==> src/rtl/branch_resolve_ex.sv <==
// ID/EX pipeline register with execute-stage branch/JAL/JALR resolution.
// Drives the fetch redirect, squashes its own wrong-path capture, and keeps branch statistics.
module branch_resolve_ex #(
  parameter int unsigned WIDTH     = 32,
  parameter int unsigned CNT_WIDTH = 16
) (
  input  logic                 clk,
  input  logic                 rst,
  input  logic                 stallE,
  input  logic                 flushE,
  input  logic                 validD,
  input  logic                 branchD,
  input  logic                 jumpD,
  input  logic                 jalrD,
  input  logic [2:0]           funct3D,
  input  logic [WIDTH-1:0]     rd1D,
  input  logic [WIDTH-1:0]     rd2D,
  input  logic [WIDTH-1:0]     immD,
  input  logic [WIDTH-1:0]     pcD,
  input  logic [WIDTH-1:0]     pcplus4D,
  output logic                 pcsrcE,
  output logic [WIDTH-1:0]     pctargetE,
  output logic [WIDTH-1:0]     linkE,
  output logic                 validE,
  output logic                 misalignE,
  output logic [CNT_WIDTH-1:0] branch_cnt,
  output logic [CNT_WIDTH-1:0] taken_cnt
);

  logic                 valid_q, valid_d;
  logic                 branch_q, branch_d;
  logic                 jump_q, jump_d;
  logic                 jalr_q, jalr_d;
  logic [2:0]           funct3_q, funct3_d;
  logic [WIDTH-1:0]     rd1_q, rd1_d;
  logic [WIDTH-1:0]     rd2_q, rd2_d;
  logic [WIDTH-1:0]     imm_q, imm_d;
  logic [WIDTH-1:0]     pc_q, pc_d;
  logic [WIDTH-1:0]     pcplus4_q, pcplus4_d;
  logic                 misalign_q, misalign_d;
  logic [CNT_WIDTH-1:0] branch_cnt_q, branch_cnt_d;
  logic [CNT_WIDTH-1:0] taken_cnt_q, taken_cnt_d;

  logic                 cond_c;
  logic                 pcsrc_c;
  logic [WIDTH-1:0]     jalr_sum_c;
  logic [WIDTH-1:0]     target_c;

  // Branch condition evaluated on the EX operands
  always_comb begin
    cond_c = 1'b0;
    case (funct3_q)
      3'b000:  cond_c = (rd1_q == rd2_q);
      3'b001:  cond_c = (rd1_q != rd2_q);
      3'b100:  cond_c = ($signed(rd1_q) <  $signed(rd2_q));
      3'b101:  cond_c = ($signed(rd1_q) >= $signed(rd2_q));
      3'b110:  cond_c = (rd1_q <  rd2_q);
      3'b111:  cond_c = (rd1_q >= rd2_q);
      default: cond_c = 1'b0;
    endcase
  end

  // Redirect decision and target; JALR takes precedence over a branch flag
  always_comb begin
    jalr_sum_c = rd1_q + imm_q;
    target_c   = jalr_q ? {jalr_sum_c[WIDTH-1:1], 1'b0} : (pc_q + imm_q);
    pcsrc_c    = valid_q & (jump_q | jalr_q | (branch_q & cond_c));
  end

  // Next-state: hold on stall, bubble on flush/redirect/invalid decode, else capture
  always_comb begin
    valid_d      = valid_q;
    branch_d     = branch_q;
    jump_d       = jump_q;
    jalr_d       = jalr_q;
    funct3_d     = funct3_q;
    rd1_d        = rd1_q;
    rd2_d        = rd2_q;
    imm_d        = imm_q;
    pc_d         = pc_q;
    pcplus4_d    = pcplus4_q;
    misalign_d   = misalign_q | (pcsrc_c & target_c[1]);
    branch_cnt_d = branch_cnt_q;
    taken_cnt_d  = taken_cnt_q;

    if (!stallE) begin
      if (flushE || pcsrc_c || !validD) begin
        valid_d   = 1'b0;
        branch_d  = 1'b0;
        jump_d    = 1'b0;
        jalr_d    = 1'b0;
        funct3_d  = 3'b000;
        rd1_d     = '0;
        rd2_d     = '0;
        imm_d     = '0;
        pc_d      = '0;
        pcplus4_d = '0;
      end else begin
        valid_d   = 1'b1;
        branch_d  = branchD;
        jump_d    = jumpD;
        jalr_d    = jalrD;
        funct3_d  = funct3D;
        rd1_d     = rd1D;
        rd2_d     = rd2D;
        imm_d     = immD;
        pc_d      = pcD;
        pcplus4_d = pcplus4D;
      end

      // Statistics count each instruction once as it leaves EX, saturating at all-ones
      if (valid_q) begin
        if (branch_q && (branch_cnt_q != {CNT_WIDTH{1'b1}})) begin
          branch_cnt_d = branch_cnt_q + CNT_WIDTH'(1);
        end
        if (pcsrc_c && (taken_cnt_q != {CNT_WIDTH{1'b1}})) begin
          taken_cnt_d = taken_cnt_q + CNT_WIDTH'(1);
        end
      end
    end
  end

  always_ff @(posedge clk or negedge rst) begin
    if (!rst) begin
      valid_q      <= 1'b0;
      branch_q     <= 1'b0;
      jump_q       <= 1'b0;
      jalr_q       <= 1'b0;
      funct3_q     <= 3'b000;
      rd1_q        <= '0;
      rd2_q        <= '0;
      imm_q        <= '0;
      pc_q         <= '0;
      pcplus4_q    <= '0;
      misalign_q   <= 1'b0;
      branch_cnt_q <= '0;
      taken_cnt_q  <= '0;
    end else begin
      valid_q      <= valid_d;
      branch_q     <= branch_d;
      jump_q       <= jump_d;
      jalr_q       <= jalr_d;
      funct3_q     <= funct3_d;
      rd1_q        <= rd1_d;
      rd2_q        <= rd2_d;
      imm_q        <= imm_d;
      pc_q         <= pc_d;
      pcplus4_q    <= pcplus4_d;
      misalign_q   <= misalign_d;
      branch_cnt_q <= branch_cnt_d;
      taken_cnt_q  <= taken_cnt_d;
    end
  end

  assign pcsrcE     = pcsrc_c;
  assign pctargetE  = target_c;
  assign linkE      = pcplus4_q;
  assign validE     = valid_q;
  assign misalignE  = misalign_q;
  assign branch_cnt = branch_cnt_q;
  assign taken_cnt  = taken_cnt_q;

endmodule

==> config.mk <==
export PLATFORM = asap7
export DESIGN_NAME = branch_resolve_ex
export DESIGN_NICKNAME = d
export VERILOG_FILES = /design/src/rtl/branch_resolve_ex.sv
export SDC_FILE = /design/constraint.sdc
export NUM_CORES = 1
export LEC_CHECK = 0
export BUFFER_PORTS_ARGS = -buffer_cell BUFx2_ASAP7_75t_R
export CORE_ASPECT_RATIO = 1.5
export CORE_MARGIN = 2
export CORE_UTILIZATION = 45
export CORNER = TC
export CTS_BUF_LIST = BUFx8_ASAP7_75t_R
export CTS_CLUSTER_SIZE = 14
export DETAILED_ROUTE_END_ITERATION = 8
export HOLD_SLACK_MARGIN = 3.0
export PLACE_DENSITY = 0.67
export SYNTH_ARGS = -nofsm -noshare
export SYNTH_HDL_FRONTEND = slang
export SYNTH_SLANG_ARGS = --single-unit
==> constraint.sdc <==
# times in ps, capacitances in fF
create_clock -name clk -period 920 [get_ports clk]
set_clock_uncertainty 20 [all_clocks]
set_input_delay 276 -clock clk [delete_from_list [all_inputs] [get_ports clk]]
set_output_delay 276 -clock clk [all_outputs]
set_load 0.5 [all_outputs]
# [Yosys cells after proc, flatten, opt, wreduce, memory -nomap -nowiden]
# Cells that the tools add are included.
[op_classes] add_sub_neg=4 order_cmp=4 n_eq_ne=9 n_mux=12 bitwise_logic=7 n_reduce_logical=8
[op_table] operator="$mux W32" n=6
[op_table] operator="$add A32 B32 Y32" n=2
[op_table] operator="$ge A32 B32 Y1" n=2
[op_table] operator="$lt A32 B32 Y1" n=2
[op_table] operator="$add A16 B1 Y16 const B" n=2
[op_table] operator="$eq A32 B32 Y1" n=1
[op_table] operator="$ne A16 B16 Y1 const B" n=2
[op_table] operator="$ne A32 B32 Y1" n=1
[op_table] operator="$eq A3 B3 Y1 const B" n=4
[op_table] operator="$pmux W1 S6" n=1
[op_table] operator="$reduce_and A3 Y1" n=2
[op_table] operator="$mux W1" n=4
[op_table] operator="$and A1 B1 Y1" n=3
[op_table] operator="$eq A3 B1 Y1 const B" n=1
[op_table] operator="$logic_not A3 Y1" n=1
[op_table] operator="$mux W3" n=1
[op_table] operator="$or A1 B1 Y1" n=3
[op_table] operator="$logic_and A1 B1 Y1" n=2
[op_table] operator="$logic_or A1 B1 Y1" n=2
[op_table] operator="$logic_not A1 Y1" n=1
[op_table] operator="$not A1 Y1" n=1
[totals] register_bits=200 in_bits=171 output_inout_bits=99 wordCells=57

# [Depth between registers and ports, before layout]
# Gate-level depths: netlist of the first run.
[depth] ltp_word=8 depth_mapped=14 mapped_depth_nobuf=13

# [Worst setup path after synthesis of the first run]
# OpenSTA, ideal clock, no wires.
[synth_path] kind="reg-to-output" start="register imm_q[1]" end="output port pctargetE[30]" t_arrival_ps=461.4 required_time_ps=624.0 path_slack_ps=162.6 stages_incl_launch_ff=14 path_buffers=0 cell_sequence="DFFASRHQNx1 INVx1 FAx1 MAJx2 MAJx2 OA211x2 OA22x2 AND5x1 OR3x1 OA21x2 OA211x2 OR4x1 AND3x1 XNOR2x1"
[synth_between] elab_chain_cells=2
[synth_lines] element="start: declaration" line="37" text="logic [WIDTH-1:0] imm_q, imm_d;"
[synth_lines] element="start signal: assignment" line="146" text="imm_q <= imm_d;"
[synth_lines] element="$add A32 B32 Y32 (on tied branches)" line="66, 65"
[synth_lines] element="$mux W32 *" line="66" text="target_c = jalr_q ? {jalr_sum_c[WIDTH-1:1], 1'b0} : (pc_q + imm_q);"
[synth_lines] element="end: declaration" line="22" text="output logic [WIDTH-1:0] pctargetE,"
# Every way passes the cells marked *; elsewhere a longest branch is shown, timed or not.

# [Worst setup path in the final report of the first run]
[layout_path] start="register imm_q[0]" end="output port pctargetE[30]"
# The elaborated chain is that of the path after synthesis.

==> qor.txt, run 1 <==
RUN STATUS
--------------------------------------------------------------------------------------
Run status ..............................................................    completed

POWER AND IR DROP
--------------------------------------------------------------------------------------
VDD IR max ..............................................................      1.28 mV
Standby leakage power ...................................................     0.185 uW
Pwr Density ............................................................. 2460 nW/um^2

MIN PATH
--------------------------------------------------------------------------------------
Worst hold path type ....................................................   reg -> reg

CLOCK TREE
--------------------------------------------------------------------------------------
Hold_buf cts ............................................................            0
Clk buf depth ...........................................................            2
TritonCTS clock tree ....................................................         done
Total number of H-tree levels ...........................................            4
Number of clock buffers inserted by TritonCTS ...........................           17
Number of clock sinks seen by CTS .......................................          200
Clock-pin slew on the worst setup and hold paths ........................        22 ps
Clock tree root buffer cell .............................................        BUFx8
Clock latency at the later pin of the worst-skew pair ...................        69 ps
Number of setup buffers added after CTS .................................            0

YOSYS
--------------------------------------------------------------------------------------
Share of the yosys chip area belonging to registers .....................        36.5%
Proportion of synthesized flip-flops having asynchronous set or reset ...         100%
Average cell area after synthesis .......................................  0.146 sq um
Primary flip-flop cell chosen by synthesis mapping ......................  DFFASRHQNx1
Warnings from Yosys .....................................................            1
Netlist area before placement ...........................................    208 sq um
Dominant combinational cell family by area after synthesis .............. compound AO/OA/AOI/OAI gates
Number of cells produced by synthesis ...................................         1425
Share of the synthesized area in compound gates (AO/OA/AOI/OAI) .........        22.5%
Post-synthesis simple-gate area fraction ................................        13.1%
Synthesized-area fraction occupied by adder cells .......................        4.61%
Number of different library cells in the post-synthesis netlist .........           47
Synth Register Bits .....................................................          200
Xor and xnor fraction of the mapped netlist area ........................        14.1%

RUN
--------------------------------------------------------------------------------------
Max capacitance violation total .........................................            0

TIMING
--------------------------------------------------------------------------------------
Worst Tran Pin Value ....................................................       304 ps
Final Max Tran Viols ....................................................            0
Achievable clock frequency ..............................................     1130 MHz
Worst slew slack as a fraction of its limit .............................        5.01%
Tcrit/Tclk final ........................................................        96.0%
Minimum clock period after layout .......................................       883 ps
Final setup vio count ...................................................            0
Min setup slack post-route ..............................................      36.7 ps
Setup TNS ...............................................................         0 ps
Hold violation total from the final report ..............................            0
RSZ-0062 raised after global routing ....................................           no

SETUP PATH
--------------------------------------------------------------------------------------
Element type at the critical path start .................................    flip-flop
Largest stage delay on the critical path ................................        87 ps
Worst Setup Path Type ...................................................   reg -> out
Library cell contributing the largest single delay on the critical path .  DFFASRHQNx1
Cell-by-cell listing of the critical path ............................... NOR2x1, FAx1, MAJx2, MAJx2, OA211x2, OA22x2, AND5x1, OR3x1, OA21x2, OA211x2, OR4x1, AND3x1, XNOR2x1, BUFx2
Arrival time of the worst setup path ....................................       587 ps
Crit path required time .................................................       624 ps
Critical-path maximum fanout ............................................            6
Type of element capturing the critical path .............................  output port

PLACED DESIGN
--------------------------------------------------------------------------------------
Quantity of I/O buffers inserted on ports ...............................          269
Weighted congestion reported at the end of routability-driven placement .        0.562
Post-detail-place hpwl ..................................................      3.84 mm
Post-Place Setup Slack ..................................................       102 ps

ROUTING
--------------------------------------------------------------------------------------
WL per Instance .........................................................      2.42 um
Routed wire length ......................................................      4.92 mm
Post-route antenna net violation count ..................................            0
DR vias .................................................................        14.3k
Total M3 wirelength after detailed routing ..............................      2.36 mm
Average via count per standard cell .....................................         7.04
Detailed-routing iteration count for the pre-antenna-repair pass ........            4
M4 WL post-DR ...........................................................       544 um
Number of design rule violations left after detail routing ..............            0
Wl on M2 ................................................................      1.70 mm
Starting DRC count in detailed routing ..................................          207

LAYOUT
--------------------------------------------------------------------------------------
Leading cell type in the layout, fill and taps excluded .................        BUFx2
Filler Cell Count .......................................................         2451
Fraction of final layout cells sized beyond drive strength 1 ............        48.7%
Antenna cells ...........................................................            0
Most used cells in the layout excluding fill and tap cells .............. BUFx2, INVx1, DFFASRHQNx1, TIEHIx1, AO22x2
Final-stage net count ...................................................         2003
Growth of design area from synthesis to finish ..........................        14.9%

FLOORPLAN
--------------------------------------------------------------------------------------
I/O pin cnt .............................................................          270
Die Outline Area ........................................................    654 sq um
Number of rows created at floorplan .....................................           96
Core area ...............................................................    453 sq um
Die height ..............................................................      30.3 um
Initial core utilization ................................................        45.9%
Chip width ..............................................................      21.6 um

GRT
--------------------------------------------------------------------------------------
Maximum number of pins on one net before global-route repair ............          165
Vias in the first global route ..........................................        13.5k
GRT overflow ............................................................            0
First-pass GRT wire length ..............................................      7.43 mm
Combined global-route utilization of all metal layers ...................        8.97%

==> synth_stat cells (12+ instances only) <==
master | number | share of area, %
XNOR2x1 | 13 | 1.1
BUFx2 | 59 | 2.1
XOR2x2 | 49 | 3.8
AO22x2 | 130 | 9.1
DFFASRHQNx1 | 200 | 36
AO22x1 | 49 | 3.1
OR3x1 | 29 | 1.2
OA21x2 | 53 | 2.6
OR4x1 | 15 | 0.74
MAJx2 | 70 | 4.4
OR2x2 | 59 | 2.5
BUFx6f | 12 | 0.84
XNOR2x2 | 120 | 9.3
AND2x2 | 65 | 2.7
OAI21x1 | 17 | 0.95
AOI21x1 | 13 | 0.73
INVx1 | 217 | 4.6
OA211x2 | 23 | 1.3
NOR2x1 | 19 | 0.80
AND4x1 | 16 | 0.79
AO21x1 | 44 | 1.9
AND3x1 | 17 | 0.72
NAND2x1 | 63 | 2.7
==> report_power, final <==
group	switching [uW]	total (uW)	internal, uW
combinational	81.9	184	102
sequential	26.9	221	194
clock	105	182	76.8
total	214	587	373
==> layer usage <==
metal / share of wire [%] / global-route usage (%)
M7: 0 / 0
M6: 0 / 0
M5: 6.5 / 4.15
M4: 11 / 3.97
M3: 48 / 17.8
M2: 35 / 18.2
==> what timing repair did <==
| action | 4_1_cts | 5_1_grt |
|---|---|---|
| resized for setup | 0 | 1 |
| setup endpoints to repair | 0 | 1 |
| endpoints found under the hold margin | 0 | 0 |
==> final timing paths <==
path	from	end	slack (ps)	cells after the start
min	branch_cnt[14]	branch_cnt[14]	44	1
max reg2reg	rd1_q[7]	pc_q[21]	267	12
max	imm_q[0]	pctargetE[30]	37	14
min in group asynchronous	rst	linkE[11]	192	1
max in group asynchronous	rst	branch_cnt[8]	521	2
min reg2reg	branch_cnt[14]	branch_cnt[14]	44	1
==> through the flow <==
step	hold WS, ps	instances	util, %	cell area (sq um)	total power, uW
2_1_floorplan	40.9	1624	-	217	366
3_3_place_gp	45.2	2003	51.4	233	409
3_5_place_dp	45.4	2003	51.4	233	411
4_1_cts	44.9	2035	52.7	239	592
5_1_grt	47.7	2035	52.7	239	609
6_report	44.3	2035	52.7	239	587
==> cell type report <==
cell class	count	area (sq um)	area share, %
tie	200	8.75	3.66
inverter	220	9.71	4.06
multi-input combinational	918	113	47.3
clock buffer	18	3.15	1.32
timing repair buffer	273	20.3	8.48
clock inverter	14	2.57	1.07
sequential	200	75.8	31.7
tap	192	5.60	2.34
==> state kept, by name, indices dropped and copies added, names as in the netlist <==
signal	cells
rd1_q	32
rd2_q	32
misalignE	1
jalr_q	1
branch_q	1
pc_q	32
taken_cnt	16
branch_cnt	16
validE	1
funct3_q	3
jump_q	1
imm_q	32
linkE	32
==> worst max-delay path: cells and delay by family (launching register included) <==
| kind | cells | cell delay (ps) |
|---|---|---|
| simple gates | 5 | 145 |
| compound gates | 4 | 142 |
| fa+ha+maj | 3 | 98 |
| flops | 1 | 87 |
| buf+inv | 1 | 22 |
| xor+xnor | 1 | 21 |
==> cells by family (layout without fill, tap and decap cells) <==
logic type      count (synthesis)  after routing
compound gates                365            365
other cells                     1            200
fa+ha+maj                      72             72
buf+inv                       306            525
simple gates                  299            299
flops                         200            200
xor+xnor                      182            182
Power figures use the tool's default switching activity.
==> run 2: changes to the inputs <==
--- a/config.mk
+++ b/config.mk
@@ -6,15 +6,14 @@
 export NUM_CORES = 1
 export LEC_CHECK = 0
 export BUFFER_PORTS_ARGS = -buffer_cell BUFx2_ASAP7_75t_R
-export CORE_ASPECT_RATIO = 1.5
 export CORE_MARGIN = 2
-export CORE_UTILIZATION = 45
+export CORE_UTILIZATION = 59
 export CORNER = TC
 export CTS_BUF_LIST = BUFx8_ASAP7_75t_R
 export CTS_CLUSTER_SIZE = 14
 export DETAILED_ROUTE_END_ITERATION = 8
 export HOLD_SLACK_MARGIN = 3.0
-export PLACE_DENSITY = 0.67
+export PLACE_DENSITY = 0.84
 export SYNTH_ARGS = -nofsm -noshare
 export SYNTH_HDL_FRONTEND = slang
 export SYNTH_SLANG_ARGS = --single-unit
==> qor.txt, run 2 (synthesis gave the netlist of run 1 again) <==
CLOCK TREE
--------------------------------------------------------------------------------------
Total number of H-tree levels ...........................................            4   unchanged
TritonCTS clock tree ....................................................         done   unchanged
Number of clock buffers inserted by TritonCTS ...........................           17   unchanged
Clock latency at the later pin of the worst-skew pair ...................        69 ps   about the same
Clock-pin slew on the worst setup and hold paths ........................        22 ps   about the same
Number of setup buffers added after CTS .................................            0   unchanged
Total of cells resized after clock tree synthesis .......................            0   unchanged
Clk buf depth ...........................................................            2   unchanged
Number of clock sinks seen by CTS .......................................          200   unchanged
Clock tree root buffer cell .............................................        BUFx8   unchanged
Hold_buf cts ............................................................            0   unchanged

ROUTING
--------------------------------------------------------------------------------------
Number of design rule violations left after detail routing ..............            0   unchanged
Detailed-routing iteration count for the pre-antenna-repair pass ........            5   was 4
WL per Instance .........................................................      2.37 um   was 2.42 um
Post-route antenna net violation count ..................................            0   unchanged
Starting DRC count in detailed routing ..................................          371   was 207
Average via count per standard cell .....................................         7.43   was 7.04
Routed wire length ......................................................      4.69 mm   was 4.92 mm
DR vias .................................................................        14.7k   was 14.3k

PLACED DESIGN
--------------------------------------------------------------------------------------
Quantity of I/O buffers inserted on ports ...............................          269   unchanged
Post-Place Setup Slack ..................................................       104 ps   was 102 ps
Post-detail-place hpwl ..................................................      3.72 mm   was 3.84 mm
Placed Instance Area ....................................................    232 sq um   was 233 sq um
Weighted congestion reported at the end of routability-driven placement .        0.606   was 0.562

GRT
--------------------------------------------------------------------------------------
GRT overflow ............................................................            0   unchanged
Vias in the first global route ..........................................        13.3k   was 13.5k
First-pass GRT wire length ..............................................      7.11 mm   was 7.43 mm
Maximum number of pins on one net before global-route repair ............          105   was 165
Combined global-route utilization of all metal layers ...................        10.7%   was 8.97%

TIMING
--------------------------------------------------------------------------------------
Min setup slack post-route ..............................................      27.4 ps   was 36.7 ps
RSZ-0062 raised after global routing ....................................           no   unchanged
Final setup vio count ...................................................            0   unchanged
Worst Tran Pin Value ....................................................       283 ps   was 304 ps
Final Max Tran Viols ....................................................            0   unchanged
Worst slew slack as a fraction of its limit .............................        11.5%   was 5.01%
Hold violation total from the final report ..............................            0   unchanged
Minimum clock period after layout .......................................       893 ps   was 883 ps
Tcrit/Tclk final ........................................................        97.0%   was 96.0%
Achievable clock frequency ..............................................     1120 MHz   was 1130 MHz
Setup TNS ...............................................................         0 ps   unchanged

LAYOUT
--------------------------------------------------------------------------------------
Layout Utilization ......................................................        69.0%   was 52.7%
Antenna cells ...........................................................            0   unchanged
Filler Cell Count .......................................................         1704   was 2451
Most used cells in the layout excluding fill and tap cells .............. BUFx2, INVx1, DFFASRHQNx1, TIEHIx1, AO22x2   unchanged
Post-route cell area ....................................................    237 sq um   was 239 sq um
Fraction of final layout cells sized beyond drive strength 1 ............        48.6%   was 48.7%
Final-stage net count ...................................................         2004   was 2003
Leading cell type in the layout, fill and taps excluded .................        BUFx2   unchanged
Growth of design area from synthesis to finish ..........................        13.8%   was 14.9%
Storage element area ....................................................   75.8 sq um   unchanged
Multi-input gate area ...................................................    113 sq um   unchanged

SETUP PATH
--------------------------------------------------------------------------------------
Worst Setup Path Type ...................................................   reg -> out   unchanged
Worst r2r path cells ....................................................           12   unchanged
Crit path required time .................................................       624 ps   about the same
Type of element capturing the critical path .............................  output port   unchanged
Library cell contributing the largest single delay on the critical path .  DFFASRHQNx1   unchanged
Cell-by-cell listing of the critical path ............................... INVx1, FAx1, MAJx2, MAJx2, OA211x2, OA22x2, AND5x1, OR3x1, OA21x2, OA211x2, OR4x1, AND3x1, XNOR2x1, BUFx2   was NOR2x1, FAx1, MAJx2, MAJx2, OA211x2, OA22x2, AND5x1, OR3x1, OA21x2, OA211x2, OR4x1, AND3x1, XNOR2x1, BUFx2
Arrival time of the worst setup path ....................................       597 ps   was 587 ps
Element type at the critical path start .................................    flip-flop   unchanged
Critical-path maximum fanout ............................................            5   was 6
Largest stage delay on the critical path ................................        79 ps   was 87 ps

MIN PATH
--------------------------------------------------------------------------------------
Hold depth ..............................................................            1   unchanged
Worst hold path type ....................................................   reg -> reg   unchanged

FLOORPLAN
--------------------------------------------------------------------------------------
Chip width ..............................................................      22.8 um   was 21.6 um
Initial core utilization ................................................        60.6%   was 45.9%
Die Outline Area ........................................................    519 sq um   was 654 sq um
Number of rows created at floorplan .....................................           68   was 96
Die height ..............................................................      22.8 um   was 30.3 um
I/O pin cnt .............................................................          270   unchanged
Core area ...............................................................    343 sq um   was 453 sq um

POWER AND IR DROP
--------------------------------------------------------------------------------------
VDD IR max ..............................................................      1.31 mV   was 1.28 mV
Overall power of the completed layout ...................................       582 uW   was 587 uW
Pwr Density ............................................................. 2460 nW/um^2   about the same
Standby leakage power ...................................................     0.185 uW   about the same

RUN STATUS
--------------------------------------------------------------------------------------
Run status ..............................................................    completed   unchanged

RUN
--------------------------------------------------------------------------------------
Max capacitance violation total .........................................            0   unchanged

[run 2: cell count changes in the layout (fill, tap and decap cells not counted)]
cell | previous run | this run
BUFx3 | 1 | 4
CKINVDCx5p33 | 4 | 1
INVx1 | 216 | 219
BUFx8 | 18 | 20
CKINVDCx6p67 | 0 | 2
INVx2 | 3 | 1
INVx5 | 1 | 3
INVx8 | 2 | 0
BUFx10 | 1 | 0
BUFx6f | 2 | 1
CKINVDCx10 | 1 | 0
INVx3 | 3 | 4
INVx4 | 2 | 1
INVx6 | 2 | 1
[run 2: final timing paths]
check,endpoint,slack (ps),startpoint
worst min register to register,branch_cnt[14],41,branch_cnt[15]
min in group asynchronous,rd2_q[12],200,rst
worst min-delay path,branch_cnt[14],41,branch_cnt[15]
worst max register to register,imm_q[12],266,rd1_q[14]
max in group asynchronous,linkE[4],519,rst
worst max-delay path,pctargetE[30],27,imm_q[1]
[run 2: layout make-up]
cell class | count | area share (%)
sequential | 200 | 32.0
multi-input combinational | 918 | 47.8
inverter | 220 | 4.10
clock buffer | 20 | 1.48
clock inverter | 12 | 0.745
timing repair buffer | 274 | 8.52
tap | 136 | 1.67
tie | 200 | 3.69
[run 2: metal layers]
layer / up-vias / global-route usage (%) / routed length (um)
M1: 5401 / - / -
M2: 8065 / 23.1 / 1570
M3: 1034 / 20.9 / 2180
M4: 219 / 4.20 / 603
M5: 2 / 4.52 / 331
M6: 0 / 0 / 0
M7: - / 0 / 0
[run 2: worst max-delay path, delay by kind of cell, from the launching register on]
family	cells	cell delay [ps]
buf+inv	2	60
fa+ha+maj	3	102
xor+xnor	1	21
simple gates	4	120
flops	1	79
compound gates	4	143
[run 2: power breakdown]
part	total (uW)	switching [uW]	internal, uW	leakage [uW]
sequential	221	26.6	194	0.0310
combinational	186	83.4	102	0.147
clock	176	95.2	80.8	0.00611
[run 2: per-stage QoR]
step | hold slack (ps) | instances
2_1_floorplan | 40.9 | 1624
3_3_place_gp | 45.5 | 1948
3_5_place_dp | 47.0 | 1948
4_1_cts | 42.7 | 1980
5_1_grt | 44.2 | 1980
6_report | 41.0 | 1980
==> run 3: changes to the inputs <==
==> constraint.sdc (replaced) <==
# times in ps, capacitances in fF
create_clock -name clk -period 970 [get_ports clk]
set_clock_uncertainty 20 [all_clocks]
set_input_delay 291 -clock clk [delete_from_list [all_inputs] [get_ports clk]]
set_output_delay 291 -clock clk [all_outputs]
set_load 0.5 [all_outputs]
==> qor.txt, run 3 (synthesis gave the netlist of run 1 again) <==
RUN STATUS
--------------------------------------------------------------------------------------
Run status ..............................................................    completed   unchanged

CLOCK TREE
--------------------------------------------------------------------------------------
Total of cells resized after clock tree synthesis .......................            0   unchanged
Clock-pin slew on the worst setup and hold paths ........................        21 ps   was 22 ps
Total number of H-tree levels ...........................................            4   unchanged
Number of clock sinks seen by CTS .......................................          200   unchanged
Number of setup buffers added after CTS .................................            0   unchanged
Number of clock buffers inserted by TritonCTS ...........................           17   unchanged
Clock latency at the later pin of the worst-skew pair ...................        68 ps   was 69 ps
Clk buf depth ...........................................................            2   unchanged
TritonCTS clock tree ....................................................         done   unchanged
Clock tree root buffer cell .............................................        BUFx8   unchanged
Hold_buf cts ............................................................            0   unchanged

TIMING
--------------------------------------------------------------------------------------
Tcrit/Tclk final ........................................................        92.9%
Minimum clock period after layout .......................................       901 ps
Worst Tran Pin Value ....................................................       272 ps   was 283 ps
Hold violation total from the final report ..............................            0   unchanged
Achievable clock frequency ..............................................     1110 MHz
Worst hold slack across all endpoints ...................................      45.9 ps   was 41.0 ps
Setup TNS ...............................................................         0 ps   unchanged
RSZ-0062 raised after global routing ....................................           no   unchanged
Final setup vio count ...................................................            0   unchanged
Final Max Tran Viols ....................................................            0   unchanged
Worst slew slack as a fraction of its limit .............................        15.0%   was 11.5%

MIN PATH
--------------------------------------------------------------------------------------
Worst hold path type ....................................................   reg -> reg   unchanged

ROUTING
--------------------------------------------------------------------------------------
Starting DRC count in detailed routing ..................................          337   was 371
Average via count per standard cell .....................................         7.35   was 7.43
M4 WL post-DR ...........................................................       632 um   was 603 um
Number of design rule violations left after detail routing ..............            0   unchanged
WL per Instance .........................................................      2.35 um   was 2.37 um
Detailed-routing iteration count for the pre-antenna-repair pass ........            4   was 5
Total M3 wirelength after detailed routing ..............................      2.15 mm   was 2.18 mm
DR vias .................................................................        14.5k   was 14.7k
Post-route antenna net violation count ..................................            0   unchanged
Wl on M2 ................................................................      1.54 mm   was 1.57 mm
Routed wire length ......................................................      4.65 mm   was 4.69 mm

SETUP PATH
--------------------------------------------------------------------------------------
Arrival time of the worst setup path ....................................       590 ps   was 597 ps
Critical-path maximum fanout ............................................            5   unchanged
Cell-by-cell listing of the critical path ............................... INVx1, FAx1, MAJx2, MAJx2, OA211x2, OA22x2, AND5x1, OR3x1, OA21x2, OA211x2, OR4x1, AND3x1, XNOR2x1, BUFx2   unchanged
Critical path's top delay family ........................................ compound AO/OA/AOI/OAI gates   unchanged
Crit path required time .................................................       659 ps   was 624 ps
Type of element capturing the critical path .............................  output port   unchanged
Worst Setup Path Type ...................................................   reg -> out   unchanged
Element type at the critical path start .................................    flip-flop   unchanged
Library cell contributing the largest single delay on the critical path .  DFFASRHQNx1   unchanged
Number of buffer and inverter instances along the worst setup path ......            2   unchanged
Largest stage delay on the critical path ................................        78 ps   was 79 ps

GRT
--------------------------------------------------------------------------------------
Maximum number of pins on one net before global-route repair ............          124   was 105
Vias in the first global route ..........................................        13.4k   was 13.3k
First-pass GRT wire length ..............................................      7.06 mm   was 7.11 mm
Combined global-route utilization of all metal layers ...................        10.7%   about the same
GRT overflow ............................................................            0   unchanged

FLOORPLAN
--------------------------------------------------------------------------------------
Initial core utilization ................................................        60.6%   unchanged
Core area ...............................................................    343 sq um   unchanged
Die height ..............................................................      22.8 um   unchanged
Number of rows created at floorplan .....................................           68   unchanged
I/O pin cnt .............................................................          270   unchanged
Chip width ..............................................................      22.8 um   unchanged
Die Outline Area ........................................................    519 sq um   unchanged

LAYOUT
--------------------------------------------------------------------------------------
Final-stage net count ...................................................         2003   was 2004
Most used cells in the layout excluding fill and tap cells .............. BUFx2, INVx1, DFFASRHQNx1, TIEHIx1, AO22x2   unchanged
Layout Utilization ......................................................        69.0%   about the same
Fraction of final layout cells sized beyond drive strength 1 ............        48.6%   about the same
Leading cell type in the layout, fill and taps excluded .................        BUFx2   unchanged
Filler-free cell count of the finished design ...........................         1979   was 1980
Antenna cells ...........................................................            0   unchanged
Growth of design area from synthesis to finish ..........................        13.8%   about the same

RUN
--------------------------------------------------------------------------------------
Max capacitance violation total .........................................            0   unchanged

POWER AND IR DROP
--------------------------------------------------------------------------------------
Standby leakage power ...................................................     0.184 uW   was 0.185 uW
VDD IR max ..............................................................      1.04 mV   was 1.31 mV
Pwr Density ............................................................. 2330 nW/um^2   was 2460 nW/um^2

PLACED DESIGN
--------------------------------------------------------------------------------------
Weighted congestion reported at the end of routability-driven placement .        0.609   was 0.606
Post-detail-place hpwl ..................................................      3.70 mm   was 3.72 mm
Quantity of I/O buffers inserted on ports ...............................          269   unchanged
Count of placed standard cells including taps ...........................         1947   was 1948

[run 3: power by group]
group          leakage (uW)  total (uW)  internal (uW)  switching [uW]
Clock               0.00611         167           76.7            90.6
Combinational         0.147         176           97.1            78.6
Sequential           0.0310         209            184            25.0
Total                 0.184         552            358             194
[run 3: layer usage]
metal | track usage, % | up-vias | share of wire (%)
M5 | 4.47 | 2 | 7.1
M4 | 4.52 | 230 | 14
M6 | 0 | 2 | 0
M7 | 0 | - | 0
M2 | 22.9 | 7923 | 33
M1 | - | 5398 | -
M3 | 20.7 | 985 | 46
[run 3: path summary, 6_finish.rpt]
path	start	end	slack [ps]	cells after the start
max	imm_q[1]	pctargetE[30]	69	14
min	branch_cnt[15]	branch_cnt[15]	46	1
max reg2reg	rd1_q[14]	pc_q[10]	266	12
min reg2reg	branch_cnt[15]	branch_cnt[15]	46	1
max in group asynchronous	rst	taken_cnt[7]	535	2
min in group asynchronous	rst	rd2_q[14]	231	1
[run 3: final cells by class]
cell class / count / area, sq um
Clock inverter: 12 / 1.76
Fill cell: 1733 / 106
Sequential cell: 200 / 75.8
Tap cell: 136 / 3.97
Tie cell: 200 / 8.75
Clock buffer: 20 / 3.50
Inverter: 220 / 9.70
Timing Repair Buffer: 273 / 20.1
Multi-Input combinational cell: 918 / 113
[run 3: worst register-to-register path: stages (launching register included)]
cell,delay (ps)
DFFASRHQNx1,95
XNOR2x2,45
AND4x1,38
AND4x1,43
AND4x1,39
XNOR2x2,40
AO21x1,21
OR3x1,34
NAND2x1,19
AO31x2,28
AND3x4,93
BUFx3,115
AO22x2,56
[run 3: through the flow]
| stage | area [sq um] | total power (uW) | setup slack, ps |
|---|---|---|---|
| final | 237 | 552 | 69.3 |
| after detailed placement | 231 | 389 | 145 |
| after global routing | 237 | 571 | 50.5 |
| after floorplan | 217 | 347 | 198 |
| after global placement | 231 | 387 | 151 |
| after CTS | 237 | 554 | 66.4 |
